===== src/rtl/imem_loader.sv =====
// imem_loader: turns a length-prefixed little-endian byte stream into instruction
// memory word writes, holding the CPU until a complete image has landed.
module imem_loader #(
    parameter int DEPTH  = 64,
    parameter int ADDR_W = 6
) (
    input  logic              clk,
    input  logic              rst_n,
    input  logic              start,
    input  logic              byte_valid,
    input  logic [7:0]        byte_data,
    output logic              byte_ready,
    output logic              wr_en,
    output logic [ADDR_W-1:0] wr_addr,
    output logic [31:0]       wr_data,
    output logic              cpu_hold,
    output logic              done,
    output logic              err
);
    typedef enum logic [2:0] {S_IDLE, S_LEN0, S_LEN1, S_DATA, S_WRITE, S_DONE, S_ERR} state_t;
    state_t            r_state, w_next;
    logic [15:0]       r_len;
    logic [ADDR_W-1:0] r_idx;
    logic [1:0]        r_cnt;
    logic [23:0]       r_asm;
    logic              r_loaded, r_done;
    logic              w_take, w_start, w_len_bad, w_last;
    logic [15:0]       w_n;
    assign byte_ready = r_state inside {S_LEN0, S_LEN1, S_DATA};
    assign wr_en      = r_state == S_WRITE;
    assign err        = r_state == S_ERR;
    assign done       = r_done;
    assign cpu_hold   = ~r_loaded;
    assign w_take     = byte_valid & byte_ready;
    assign w_start    = start & (r_state inside {S_IDLE, S_DONE, S_ERR});
    assign w_n        = {byte_data, r_len[7:0]};
    // full 16-bit compare so a large N cannot alias onto a small legal one
    assign w_len_bad  = (w_n == 16'd0) || (w_n > 16'(DEPTH));
    assign w_last     = 16'(r_idx) == r_len - 16'd1;
    always_comb begin
        w_next = r_state;
        case (r_state)
            S_IDLE, S_DONE, S_ERR: w_next = start ? S_LEN0 : r_state;
            S_LEN0:  w_next = w_take ? S_LEN1 : S_LEN0;
            S_LEN1:  w_next = w_take ? (w_len_bad ? S_ERR : S_DATA) : S_LEN1;
            S_DATA:  w_next = (w_take && r_cnt == 2'd3) ? S_WRITE : S_DATA;
            S_WRITE: w_next = w_last ? S_DONE : S_DATA;
            default: w_next = S_IDLE;
        endcase
    end
    always_ff @(posedge clk or negedge rst_n) begin
        if (!rst_n) begin
            r_state  <= S_IDLE;
            r_len    <= '0;
            r_idx    <= '0;
            r_cnt    <= '0;
            r_asm    <= '0;
            wr_addr  <= '0;
            wr_data  <= '0;
            r_loaded <= 1'b0;
            r_done   <= 1'b0;
        end else begin
            r_state <= w_next;
            r_done  <= r_state == S_WRITE && w_last;
            if (w_start)
                r_loaded <= 1'b0;
            else if (r_state == S_WRITE && w_last)
                r_loaded <= 1'b1;
            if (r_state == S_LEN0 && w_take)
                r_len[7:0] <= byte_data;
            if (r_state == S_LEN1 && w_take) begin
                r_len[15:8] <= byte_data;
                r_idx       <= '0;
                r_cnt       <= '0;
            end
            // output word is latched whole on lane 3 so wr_data holds outside WRITE
            if (r_state == S_DATA && w_take) begin
                r_cnt <= r_cnt + 2'd1;
                if (r_cnt == 2'd3) begin
                    wr_addr <= r_idx;
                    wr_data <= {byte_data, r_asm};
                end else
                    r_asm[8*r_cnt +: 8] <= byte_data;
            end
            if (r_state == S_WRITE && !w_last)
                r_idx <= r_idx + 1'b1;
        end
    end
endmodule

===== config.mk =====
export PLATFORM = ihp-sg13g2
export DESIGN_NAME = imem_loader
export DESIGN_NICKNAME = d
export VERILOG_FILES = /design/src/rtl/imem_loader.sv
export SDC_FILE = /design/constraint.sdc
export NUM_CORES = 1
export LEC_CHECK = 0
export ABC_AREA = 1
export BUFFER_PORTS_ARGS = -buffer_cell sg13g2_buf_1
export CAP_MARGIN = 20
export CORE_UTILIZATION = 30
export CTS_CLUSTER_DIAMETER = 150
export DETAILED_ROUTE_END_ITERATION = 8
export SKIP_CTS_REPAIR_TIMING = 1
export SLEW_MARGIN = 0
export SYNTH_ARGS = -nofsm -noshare
export SYNTH_HDL_FRONTEND = slang
export SYNTH_SLANG_ARGS = --single-unit

===== constraint.sdc =====
create_clock -name clk -period 1.7 [get_ports clk]
set_input_delay 0.34 -clock clk [delete_from_list [all_inputs] [get_ports clk]]
set_output_delay 0.34 -clock clk [all_outputs]
set_load 0.05 [all_outputs]

Yosys cells after proc, flatten, opt, wreduce, memory -nomap -nowiden --
Index checks and enable logic that the tools add are counted.
Word-level totals: register bits 91, logic and storage cells 62
Operators by class: add/sub/neg operators 4, order comparisons 1, eq/ne operators 9, shift-type cells 2, mux-type cells 14, bitwise gates (word level) 4, reductions and logical operators 18
Operators with widths (count):
- negator 5 -> 34 bit | 1
- variable shift 8 x 34 -> 24 bit (first input constant) | 1
- indexed part select 8 x 34 -> 24 bit | 1
- bitwise mux 24 bit | 1
- equality test 6 x 16 -> 1 bit | 1
- > comparator 16 x 7 -> 1 bit (second input constant) | 1
- logical NOT 16 bit | 1
- subtractor 16 x 1 -> 16 bit (second input constant) | 1
- 2-to-1 mux 3 bit | 5
- one-hot mux 3 bit (5 select lines) | 1
- 2-to-1 mux 6 bit | 2
- equality test 3 bit (second input constant) | 3
- adder 6 x 1 -> 6 bit (second input constant) | 1
- equality test 3 x 2 -> 1 bit (second input constant) | 2
- logical AND 1 bit | 6
- 2-to-1 mux 2 bit | 3
- nonzero test 2 bit | 3
- nonzero test 3 bit | 2
- AND reduction 2 bit | 2
- equality test 3 x 1 -> 1 bit (second input constant) | 1
- logical NOT 3 bit | 1
- OR reduction 3 bit | 1
- adder 2 x 1 -> 2 bit (second input constant) | 1
- bitwise AND 1 bit | 2
- other kinds (6) | 8

Depth between registers and ports, before layout --
Gate-level depths: netlist (run 1).
word-level depth 6, depth in mapped cells 12, gate-level depth less buffers 11

Worst setup path after synthesis (run 1) --
Ideal clock, no wire load.
path type register to register, start reg r_len[1], end reg r_idx[1], library setup time 0.119 ns, arrival time 1.066 ns, data required time 1.581 ns, setup slack 0.515 ns, cell stages (with the launch flop) 9, clock period less this slack 1.185 ns, cell sequence dfrbpq_1 -> nor3_2 -> nand4_1 -> xnor2_1 -> nor2b_2 -> nand2_2 -> nand2_2 -> nand3_1 -> nand2_1
On the way: longest elaborated chain between the ends 5, elaborated cells between the ends (all ways) 6, classes of those cells add/sub (1); eq/ne (1); mux (1); reduce/logical (3)
RTL lines:
- from (decl) | RTL line 22 | logic [15:0] r_len;
- from (signal assigned) | RTL line 70 | r_len[7:0] <= byte_data;
- subtractor 16 x 1 -> 16 bit * | RTL line 39 | assign w_last = 16'(r_idx) == r_len - 16'd1;
- equality test 6 x 16 -> 1 bit * | RTL line 39
- logical NOT 1 bit * | RTL line 85 | if (r_state == S_WRITE && !w_last)
- logical AND 1 bit * | RTL line 85
- 2-to-1 mux 6 bit / nonzero test 2 bit (equally long branches)
- to (signal assigned) | RTL line 86 | r_idx <= r_idx + 1'b1;
- to (decl) | RTL line 23 | logic [ADDR_W-1:0] r_idx;
Every way passes the cells marked *; elsewhere a longest branch is shown, timed or not. A chain may end at the register's enable or synchronous reset.

Final worst setup path (run 1) --
Ends and elaborated chain as after synthesis.

==> results of run 1 <==
logic make-up after synthesis:
family | count (synthesis)
multiplexers | 25
flip-flops | 91
AO/OA/AOI/OAI | 61
XOR/XNOR | 10
buffers and inverters | 47
AND/OR/NAND/NOR | 147
per-stage QoR:
step / cells / hold WS (ns) / util, % / setup WS [ns] / area (um2)
floorplan: 381 / 0.267 / - / 0.515 / 7160
global placement: 462 / 0.278 / 33.1 / 0.308 / 7710
detailed placement: 462 / 0.283 / 33.1 / 0.245 / 7710
CTS: 484 / 0.211 / 36.4 / 0.256 / 8490
global route: 484 / 0.187 / 36.4 / 0.116 / 8490
finish: 484 / 0.220 / 36.4 / 0.243 / 8490
sequential cells by signal (all words and copies together), names as in the netlist, 2 cells and up:
name     flops
wr_data     32
r_state      3
r_asm       24
r_len       16
wr_addr      6
r_cnt        2
r_idx        6
final timing paths:
| path | slack [ns] | depth (start not counted) | start | end |
|---|---|---|---|---|
| worst max register to register | 0.24 | 8 | r_len[1] | r_idx[1] |
| max in group asynchronous | 0.86 | 3 | rst_n | r_asm[14] |
| worst max-delay path | 0.24 | 8 | r_len[1] | r_idx[1] |
| worst min register to register | 0.29 | 2 | wr_data[30] | wr_data[30] |
| min in group asynchronous | 0.35 | 1 | rst_n | r_asm[21] |
| worst min-delay path | 0.22 | 3 | byte_data[4] | r_len[4] |
synthesized netlist by cell type:
cell type	number
buf_1	5
nand4_1	5
nand2b_1	1
nand3_1	22
nor3_1	5
dfrbpq_1	91
buf_2	7
inv_1	29
nor2b_1	3
a21o_1	1
nand2_2	3
mux2_1	25
nand3b_1	1
buf_8	1
nand2_1	85
xnor2_1	8
buf_4	4
nor2_2	2
nor2b_2	1
o21ai_1	54
a22oi_1	1
nor4_1	3
a21oi_1	5
nor2_1	14
inv_2	1
nor3_2	2
xor2_1	2
report_power, final:
part / switching (mW) / total [mW] / internal (mW)
Combinational: 1.43 / 2.10 / 0.673
Clock: 0.642 / 2.06 / 1.42
Sequential: 0.367 / 4.58 / 4.21
Total: 2.44 / 8.74 / 6.30
worst reg2reg max path: cells and delay by family, from the launching register on:
family | cells | stage delay [ns]
simple gates | 7 | 0.86
flops | 1 | 0.24
xor+xnor | 1 | 0.23
routing by layer:
metal	share of wire [%]	routed length, um	up-vias	GRT usage [%]
Metal5	0.092	12	-	0
Metal2	54	7020	1303	12.8
Metal1	-	-	1537	-
Metal3	43	5650	61	7.78
Metal4	2.6	341	2	0.0745
cell usage in the layout, fill, tap and decap left out, drive strengths merged:
cell type / netlist / layout
mux2: 25 / 25
nor2b: 4 / 4
nor4: 3 / 3
nand3b: 1 / 1
xnor2: 8 / 8
xor2: 2 / 2
nor2: 16 / 16
nand3: 22 / 22
nor3: 7 / 7
a21oi: 5 / 5
dfrbpq: 91 / 91
inv: 30 / 35
a22oi: 1 / 1
nand2: 88 / 88
a21o: 1 / 1
o21ai: 54 / 54
nand4: 5 / 5
buf: 17 / 115
nand2b: 1 / 1
area by class of cell:
class	count	area [um2]	share of cell area [%]
flip-flops and latches	91	4460	52.5
multi-input cells	243	2360	27.8
clock buffers	17	749	8.82
repair buffers	98	735	8.65
inverters	30	165	1.94
clock inverters	5	27.2	0.321
==> metrics.md, run 1 <==
| Metric | Value |
|---|---|
| Period minus WS final | 1.46 ns |
| Total wire length after detailed routing | 13.0 mm |
| Max-capacitance violation count | 0 |
| CTS buffer count | 17 |
| Antenna violations before repair | 0 |
| Number of iterations in the first detailed-routing pass | 4 |
| Multiplexer share of the synthesized area | 6.33% |
| Layout filler cell count | 1,453 |
| Count of routing violations after the opening detailed-route iteration | 168 |
| Leading post-synthesis cells by cell area | dfrbpq_1 62%, nand2_1 8.6%, o21ai_1 6.8%, mux2_1 6.3%, nand3_1 2.8% |
| Crit start category | flip-flop |
| Weighted congestion at the end of routability-driven global placement | 0.475 |
| Worst rel slew slack | 86.7% |
| Number of sinks handled by clock tree synthesis | 91 |
| Final setup viols | 0 |
| Cell Chain, Critical Path | nor3_2 > nand4_1 > xnor2_1 > nor2b_2 > nand2_2 > nand2_2 > nand3_1 > nand2_1 |
| Wire length of the first global-routing pass | 20.4 mm |
| Final hold violation count | 0 |
| Max FO, Critical Path | 7 |
| Number of standard-cell rows in the floorplan | 40 |
| Data arrival time of the critical path | 1.64 ns |
| H-tree levels | 4 |
| Share of final-layout standard cells stronger than drive strength 1 | 6.40% |
| Worst path slowest cell | dfrbpq_1 |
| Run status | finished, violations left |
| Clock insertion delay at the later pin of the skew report | 0.30 ns |
| Number of top-level design ports | 55 |
| Leakage power | 975 nW |
| Global Route Usage Sum | 5.02% |
| Largest net degree at the start of global routing | 17 |
| Final cycle utilization of the critical path | 85.7% |
| Complex-gate fraction of the synthesized area | 7.80% |
| Worst min path class | in -> reg |
| Dominant combinational cell family by area after synthesis | simple AND/OR/NAND/NOR gates |
| Number of pins with negative max-slew slack in the final report | 0 |
| # port buffers | 54 |
| Layout overhead on the synthesized area | 18.6% |
| Core region area | 0.0233 mm2 |
| Bufs on Longest Clock Path | 2 |
| DRC violations left | 0 |
| Failing checks | fanout limit |
| Measured slew at the worst slew-check pin | 0.333 ns |
| Net count reported at finish | 493 |
| XOR/XNOR Fraction of Synth Area | 2.03% |
| Worst Skew | 0.0183 ns |
| Clock-pin slew on the worst setup and hold paths | 0.03 ns |
| Number of max-fanout violations in the final report | 1 |
| Flip-flop and latch count after synthesis | 91 |
| Mean Syn Cell Area | 18.8 um2 |
| Share of synthesized area occupied by flip-flops and latches | 62.3% |
| Via Count | 2,903 |
| Number of distinct library cell variants in the gate-level netlist after synthesis | 27 |
| F_max | 687 MHz |
| Synth top area share | 62.3% |
| Buffer type at the clock tree root | buf_8 |
| Via count of the first global-routing pass | 3,008 |
| Total global routing overflow | 0 |
| Effective utilization at floorplan | 30.7% |
| Synth area leader | dfrbpq_1 |
| Total number of tap cells | 0 |
| IR Drop Worst-Case VDD | 8.11 mV |
| Cell repeated most along the worst path | nand2_2 |
| P per Cell Area | 1030 mW/mm2 |
| Synthesized net count | 393 |
| Cell count after synthesis | 381 |
| Setup repair after global routing missed its margin | no |
| Required arrival time at the worst endpoint | 1.88 ns |
| Horiz. Die Dim | 190 um |
| Netlist Area Pre-Place | 0.00716 mm2 |
| Total Die Area | 0.0359 mm2 |
| Cell family contributing the most delay on the critical path | simple AND/OR/NAND/NOR gates |
| Power consumption | 8.74 mW |
| Routed length per placed instance | 26.9 um |
| Antenna-violating nets left | 0 |
| Die Span Y | 190 um |
| Capturing element type of the critical path | flip-flop |
| Simple-gate share of the synthesized area | 16.7% |
| Type of the worst setup path | reg -> reg |
| Via density per instance | 6.00 |
| HPWL after detailed placement | 10.1 mm |
| Total number of yosys warnings | 1 |
| Ant. Diodes | 0 |
| Setup TNS Final | 0 ns |
| Count of buffering cells on the critical path with inverters included | 0 |
| TritonCTS clock tree | built |
| Delay of the slowest critical-path stage | 0.24 ns |
Note: power is estimated with default switching activity, not from simulation.
==> run 2: changes to the inputs <==
--- a/config.mk
+++ b/config.mk
@@ -8,9 +8,12 @@
 export ABC_AREA = 1
 export BUFFER_PORTS_ARGS = -buffer_cell sg13g2_buf_1
 export CAP_MARGIN = 20
+export CELL_PAD_IN_SITES_DETAIL_PLACEMENT = 2
+export CELL_PAD_IN_SITES_GLOBAL_PLACEMENT = 2
 export CORE_UTILIZATION = 30
 export CTS_CLUSTER_DIAMETER = 150
 export DETAILED_ROUTE_END_ITERATION = 8
+export PLACE_DENSITY_LB_ADDON = 0.1
 export SKIP_CTS_REPAIR_TIMING = 1
 export SLEW_MARGIN = 0
 export SYNTH_ARGS = -nofsm -noshare
==> metrics.md, run 2 (synthesis results as in run 1) <==
| Metric | Value |
|---|---|
| Run status | finished, violations left |
| Failing checks | fanout limit |
| Max FO, Critical Path | 8 (+1) |
| Number of cells traversed by the worst hold path | 3 (unchanged) |
| Number of top-level design ports | 55 (unchanged) |
| Net count reported at finish | 496 (+0.61%) |
| # port buffers | 54 (unchanged) |
| Crit start category | flip-flop |
| Setup TNS Final | 0 ns (unchanged) |
| Buffer type at the clock tree root | buf_8 |
| Wire length of the first global-routing pass | 23.5 mm (+15%) |
| GR Metal4 Demand/Resource | 0% (-0.075 points) |
| Setup repair after global routing missed its margin | no |
| Number of sinks handled by clock tree synthesis | 91 (unchanged) |
| Core region area | 0.0233 mm2 (unchanged) |
| Total number of tap cells | 0 (unchanged) |
| Type of the worst setup path | reg -> out |
| Routed length per placed instance | 30.8 um (+15%) |
| HP Start | byte_data[4] |
| Number of max-fanout violations in the final report | 1 (unchanged) |
| IR Drop Worst-Case VDD | 19.5 mV (+140%) |
| Weighted congestion at the end of routability-driven global placement | 0.476 (+0.19%) |
| Horiz. Die Dim | 190 um (unchanged) |
| P per Cell Area | 1030 mW/mm2 (-0.12%) |
| Number of standard-cell rows in the floorplan | 40 (unchanged) |
| Layout overhead on the synthesized area | 19.1% |
| Placed Area | 0.00775 mm2 (+0.45%) |
| Final Instance Area | 0.00853 mm2 (+0.41%) |
| Total Die Area | 0.0359 mm2 (unchanged) |
| Global-route layer with the greatest usage | Metal2 |
| Hold path endpoint | r_len[4] |
| Final hold violation count | 0 (unchanged) |
| Worst Skew | 0.0141 ns (-0.00424 ns) |
| Measured slew at the worst slew-check pin | 0.250 ns (-0.0831 ns) |
| Wire length on Metal3 | 6.67 mm (+18%) |
| Biggest registers after layout | wr_data: 32 flops, r_asm: 24 flops, r_len: 16 flops |
| Antenna-violating nets left | 0 (unchanged) |
| Total global routing overflow | 0 (unchanged) |
| Delay of the slowest critical-path stage | 0.22 ns (-0.02 ns) |
| Bufs on Longest Clock Path | 2 (unchanged) |
| Leakage power | 959 nW (-1.7%) |
| Number of iterations in the first detailed-routing pass | 4 (unchanged) |
| Top library cells by usage in the layout, fill and taps aside | 93 x buf_1, 91 x dfrbpq_1, 85 x nand2_1, 54 x o21ai_1, 34 x inv_1 |
| DRC violations left | 0 (unchanged) |
| Count of routing violations after the opening detailed-route iteration | 129 (-23%) |
| Share of final-layout standard cells stronger than drive strength 1 | 6.98% (+0.58 points) |
| Via count of the first global-routing pass | 3,295 (+9.5%) |
| Antenna violations before repair | 0 (unchanged) |
| Startpoint of the worst register-to-register path | r_len[1] |
| Cell repeated most along the worst path | buf_1 |
| Metal2 track utilization from global routing | 15.2% (+2.4 points) |
| Register with the most flip-flops | wr_data |
| Via density per instance | 6.02 (+0.41%) |
| Ant. Diodes | 0 (unchanged) |
| Metal3 Usage GRT | 9.29% (+1.5 points) |
| F_max | 715 MHz (+4.2%) |
| Die Span Y | 190 um (unchanged) |
| Worst reg2reg path endpoint | r_idx[0] |
| Final setup viols | 0 (unchanged) |
| Data arrival time of the critical path | 1.06 ns (-0.58 ns) |
| Detailed-routing wirelength on Metal2 | 8.30 mm (+18%) |
| Worst R2R Path Depth | 8 (unchanged) |
| Period minus WS final | 1.40 ns (-0.0584 ns) |
| Worst rel slew slack | 90.0% (+3.3 points) |
| Clock-pin slew on the worst setup and hold paths | 0.03 ns (about the same) |
| Via Count | 2,933 (+1.0%) |
| CTS buffer count | 17 (unchanged) |
| Leading cell type in the layout, fill and taps excluded | buf_1 |
| Cell Chain, Critical Path | buf_1 > nand2_1 > inv_2 > buf_1 |
| Max-capacitance violation count | 0 (unchanged) |
| Flip-flop count of the largest register, all copies and words added | 32 (unchanged) |
| Required arrival time at the worst endpoint | 1.36 ns (-0.52 ns) |
| Worst min path class | in -> reg |
| Total wire length after detailed routing | 15.0 mm (+15%) |
| Number of pins with negative max-slew slack in the final report | 0 (unchanged) |
| Effective utilization at floorplan | 30.7% (unchanged) |
| Clock insertion delay at the later pin of the skew report | 0.31 ns (about the same) |
| Global Route Usage Sum | 5.97% (+0.94 points) |
| TritonCTS clock tree | built |
| Largest net degree at the start of global routing | 17 (unchanged) |
| Metal4 wire length | 34 um (-90%) |
| HPWL after detailed placement | 11.5 mm (+14%) |
| Capturing element type of the critical path | primary output |
| Final cycle utilization of the critical path | 82.2% (-3.4 points) |
| Worst reg-to-reg setup slack | 0.36 ns (+0.12 ns) |
| Worst path slowest cell | buf_1 |
| H-tree levels | 4 (unchanged) |
==> run 2: changes by cell type in the layout (fill, tap and decap cells not counted) <==
| cell | previous run | this run |
|---|---|---|
| buf_8 | 2 | 1 |
| buf_4 | 0 | 4 |
==> run 2: worst max path at each step <==
stage | startpoint | end | cells after the start
floorplan | r_len[1] | r_idx[1] | 8
global placement | byte_valid | wr_data[4] | 7
detailed placement | byte_valid | wr_data[3] | 7
CTS | r_state[2] | wr_en | 4
global route | r_state[2] | wr_en | 4
finish | r_state[2] | wr_en | 4
==> run 2: power breakdown <==
group          internal, mW  switching (mW)  total (mW)
Clock                  1.42           0.663        2.08
Combinational         0.670            1.45        2.12
Sequential             4.21           0.351        4.56
==> run 2: critical path: cells and delay by family (launching register included) <==
family / cells / cell delay [ns]
and+or+nand+nor: 1 / 0.12
DFF: 1 / 0.18
buffers and inverters: 3 / 0.46
==> run 2: cell type report <==
class	instances	area, um2
multi-input combinational	243	2360
clock inverter	5	27.2
clock buffer	17	749
fill	1558	14800
inverter	30	165
sequential	91	4460
timing repair buffer	101	769
==> run 2: per-layer routing <==
layer,vias up,part of all wire [%]
Metal1,1564,-
Metal2,1361,55
Metal3,8,44
Metal4,0,0.23
Metal5,-,0
==> run 2: through the flow <==
step	util [%]	total power, mW	setup WS, ns	std cells	hold WS, ns
floorplan	-	6.13	0.515	381	0.267
global placement	33.3	6.71	0.329	465	0.279
detailed placement	33.3	6.77	0.289	465	0.282
CTS	36.6	8.89	0.258	487	0.220
global route	36.6	9.22	0.199	487	0.245
finish	36.6	8.76	0.302	487	0.234
==> run 3: changes to the inputs <==
==> constraint.sdc (replaced) <==
create_clock -name clk -period 1.2 [get_ports clk]
set_input_delay 0.24 -clock clk [delete_from_list [all_inputs] [get_ports clk]]
set_output_delay 0.24 -clock clk [all_outputs]
set_load 0.05 [all_outputs]
==> metrics.md, run 3 (synthesis results as in run 1) <==
| Metric | Value |
|---|---|
| Run status | finished, violations left |
| Failing checks | fanout limit, setup timing |
| Number of iterations in the first detailed-routing pass | 4 (unchanged) |
| Wire length on Metal3 | 6.67 mm (about the same) |
| Number of max-fanout violations in the final report | 1 (unchanged) |
| Count of buffering cells on the critical path with inverters included | 2 (-1) |
| Capturing element type of the critical path | flip-flop |
| Number of cells traversed by the worst hold path | 3 (unchanged) |
| Final Instance Area | 0.00892 mm2 (+4.6%) |
| Worst R2R Path Depth | 11 (+3) |
| Max FO, Critical Path | 7 (-1) |
| Final setup viols | 19 (+19) |
| Startpoint of the worst register-to-register path | r_len[1] |
| F_max | 772 MHz |
| Bufs on Longest Clock Path | 2 (unchanged) |
| Max-capacitance violation count | 0 (unchanged) |
| Global Route Usage Sum | 6.03% (+0.060 points) |
| Register with the most flip-flops | wr_data |
| Core region area | 0.0233 mm2 (unchanged) |
| H-tree levels | 4 (unchanged) |
| Global-route layer with the greatest usage | Metal2 |
| # port buffers | 54 (unchanged) |
| Routed length per placed instance | 29.6 um (-3.9%) |
| Crit start category | flip-flop |
| Largest net degree at the start of global routing | 17 (unchanged) |
| Net count reported at finish | 527 (+6.3%) |
| Via count of the first global-routing pass | 3,445 (+4.6%) |
| CTS buffer count | 17 (unchanged) |
| Power share of the clock group | 23.4% (-0.3 points) |
| Via Count | 3,016 (+2.8%) |
| Detailed-routing wirelength on Metal2 | 8.50 mm (+2.5%) |
| Count of routing violations after the opening detailed-route iteration | 127 (-1.6%) |
| Worst reg2reg path endpoint | r_idx[1] |
| Critical path startpoint | r_len[1] |
| Power consumption | 12.7 mW (+44%) |
| Metal3 Usage GRT | 9.55% (+0.26 points) |
| Number of sinks handled by clock tree synthesis | 91 (unchanged) |
| Leakage power | 938 nW (-2.2%) |
| Data arrival time of the critical path | 1.47 ns (+0.41 ns) |
| Metal2 track utilization from global routing | 15.2% (-0.062 points) |
| Total global routing overflow | 0 (unchanged) |
| Worst path slowest cell | dfrbpq_2 |
| Biggest registers after layout | wr_data: 32 flops, r_asm: 24 flops, r_len: 16 flops |
| Ant. Diodes | 0 (unchanged) |
| Post-layout worst setup margin | -0.0959 ns (-0.398 ns) |
| Horiz. Die Dim | 190 um (unchanged) |
| Antenna-violating nets left | 0 (unchanged) |
| Period minus WS final | 1.30 ns |
| Wire length of the first global-routing pass | 24.0 mm (+2.1%) |
| Number of pins with negative max-slew slack in the final report | 0 (unchanged) |
| Type of the worst setup path | reg -> reg |
| Placed Area | 0.00804 mm2 (+3.7%) |
| Buffer type at the clock tree root | buf_8 |
| Setup repair after global routing missed its margin | yes |
| Switching power summed over all nets | 3.59 mW (+46%) |
| Worst setup path endpoint | r_idx[1] |
| Worst Skew | 0.00984 ns (-0.00426 ns) |
| Clock-pin slew on the worst setup and hold paths | 0.03 ns (about the same) |
| Total number of tap cells | 0 (unchanged) |
| DRC violations left | 0 (unchanged) |
| Required arrival time at the worst endpoint | 1.38 ns (+0.02 ns) |
| Cell internal pwr | 9.06 mW (+44%) |
| Cell family contributing the most delay on the critical path | simple AND/OR/NAND/NOR gates |
| Delay of the slowest critical-path stage | 0.22 ns (about the same) |
| HPWL after detailed placement | 11.8 mm (+2.4%) |
| Worst min path class | in -> reg |
| Number of standard-cell rows in the floorplan | 40 (unchanged) |
| Layout overhead on the synthesized area | 24.5% |
| Total Die Area | 0.0359 mm2 (unchanged) |
| TritonCTS clock tree | built |
| Weighted congestion at the end of routability-driven global placement | 0.483 (+1.5%) |
| Top library cells by usage in the layout, fill and taps aside | 96 x buf_1, 89 x dfrbpq_1, 81 x nand2_1, 54 x o21ai_1, 32 x inv_1 |
| Metal4 wire length | 165 um (+390%) |
| Cell Chain, Critical Path | nor3_2 > nand4_1 > buf_2 > buf_2 > nand3_1 > nand2_1 > nor2b_2 > nand2_2 > nand2_2 > nand3_1 > nand2_1 |
| Antenna violations before repair | 0 (unchanged) |
| Number of top-level design ports | 55 (unchanged) |
| Total wire length after detailed routing | 15.3 mm (+2.2%) |
| Portion of total power attributed to sequential cells | 51.0% (-1.0 points) |
| Worst rel slew slack | 88.6% (-1.5 points) |
| GR Metal4 Demand/Resource | 0% (unchanged) |
| P per Cell Area | 1420 mW/mm2 (+38%) |
| Flip-flop count of the largest register, all copies and words added | 32 (unchanged) |
| Measured slew at the worst slew-check pin | 0.286 ns (+0.0369 ns) |
| Switching fraction of total power | 28.4% (+0.23 points) |
| Via density per instance | 5.82 (-3.3%) |
| Effective utilization at floorplan | 30.7% (unchanged) |
| Final cycle utilization of the critical path | 108% |
| Die Span Y | 190 um (unchanged) |
| Final hold violation count | 0 (unchanged) |
| Share of final-layout standard cells stronger than drive strength 1 | 13.9% (+6.9 points) |
| Number of stages on the worst setup path | 11 (+7) |
| IR Drop Worst-Case VDD | 21.0 mV (+7.6%) |
| Leading cell type in the layout, fill and taps excluded | buf_1 |
| Worst reg-to-reg setup slack | -0.1 ns (-0.46 ns) |
| Clock insertion delay at the later pin of the skew report | 0.30 ns (about the same) |
| Logic gate share of total power | 25.6% (+1.4 points) |
-- run 3: changes by cell type in the layout (fill, tap and decap cells not counted), moves of 2 or more --
cell,delta
dfrbpq_2,+2
buf_2,+19
buf_4,+5
inv_1,-2
inv_2,+2
buf_1,+3
buf_8,+4
nand2_2,+4
nand2_1,-4
dfrbpq_1,-2
-- run 3: metal layers --
layer | share of wire [%] | vias up
Metal5 | 0 | -
Metal1 | - | 1613
Metal4 | 1.1 | 0
Metal2 | 55 | 1380
Metal3 | 43 | 23
-- run 3: worst min path at each step --
| stage | from | end |
|---|---|---|
| floorplan | r_asm[0] | r_asm[0] |
| global placement | wr_addr[0] | wr_addr[0] |
| detailed placement | wr_data[25] | wr_data[25] |
| CTS | byte_data[2] | r_len[2] |
| global route | byte_data[2] | r_len[2] |
| finish | byte_data[3] | r_len[3] |
-- run 3: power by group through the flow --
| stage | logic [mW] | clock network [mW] | registers, mW |
|---|---|---|---|
| 4_1_cts | 3.21 | 3.01 | 6.48 |
| 5_1_grt | 3.56 | 3.14 | 6.58 |
| 3_3_place_gp | 3.14 | 0 | 6.48 |
| 6_report | 3.24 | 2.96 | 6.46 |
| 2_1_floorplan | 1.44 | 0 | 7.25 |
| 3_5_place_dp | 3.19 | 0 | 6.51 |
-- run 3: tightest hold or removal path, cell delays in order --
cell	delay, ns
buf_1	0.07
nand2_1	0.04
o21ai_1	0.04
-- run 3: stage by stage --
step           util [%]  TNS [ns]  hold WS (ns)  setup slack [ns]  std cells
6_report           38.3    -0.766         0.139           -0.0959        518
5_1_grt            38.3     -5.24         0.141            -0.188        518
2_1_floorplan         -         0         0.267            0.0152        381
3_5_place_dp       34.5    -0.739         0.282           -0.0975        489
4_1_cts            37.8     -1.33         0.124            -0.190        511
3_3_place_gp       34.5   -0.0542         0.277           -0.0148        489
-- run 3: cell type report --
type | instances | area [um2]
Clock buffer | 17 | 749
Multi-Input combinational cell | 243 | 2380
Inverter | 30 | 169
Sequential cell | 91 | 4460
Fill cell | 1556 | 14400
Timing Repair Buffer | 132 | 1130
Clock inverter | 5 | 27.2
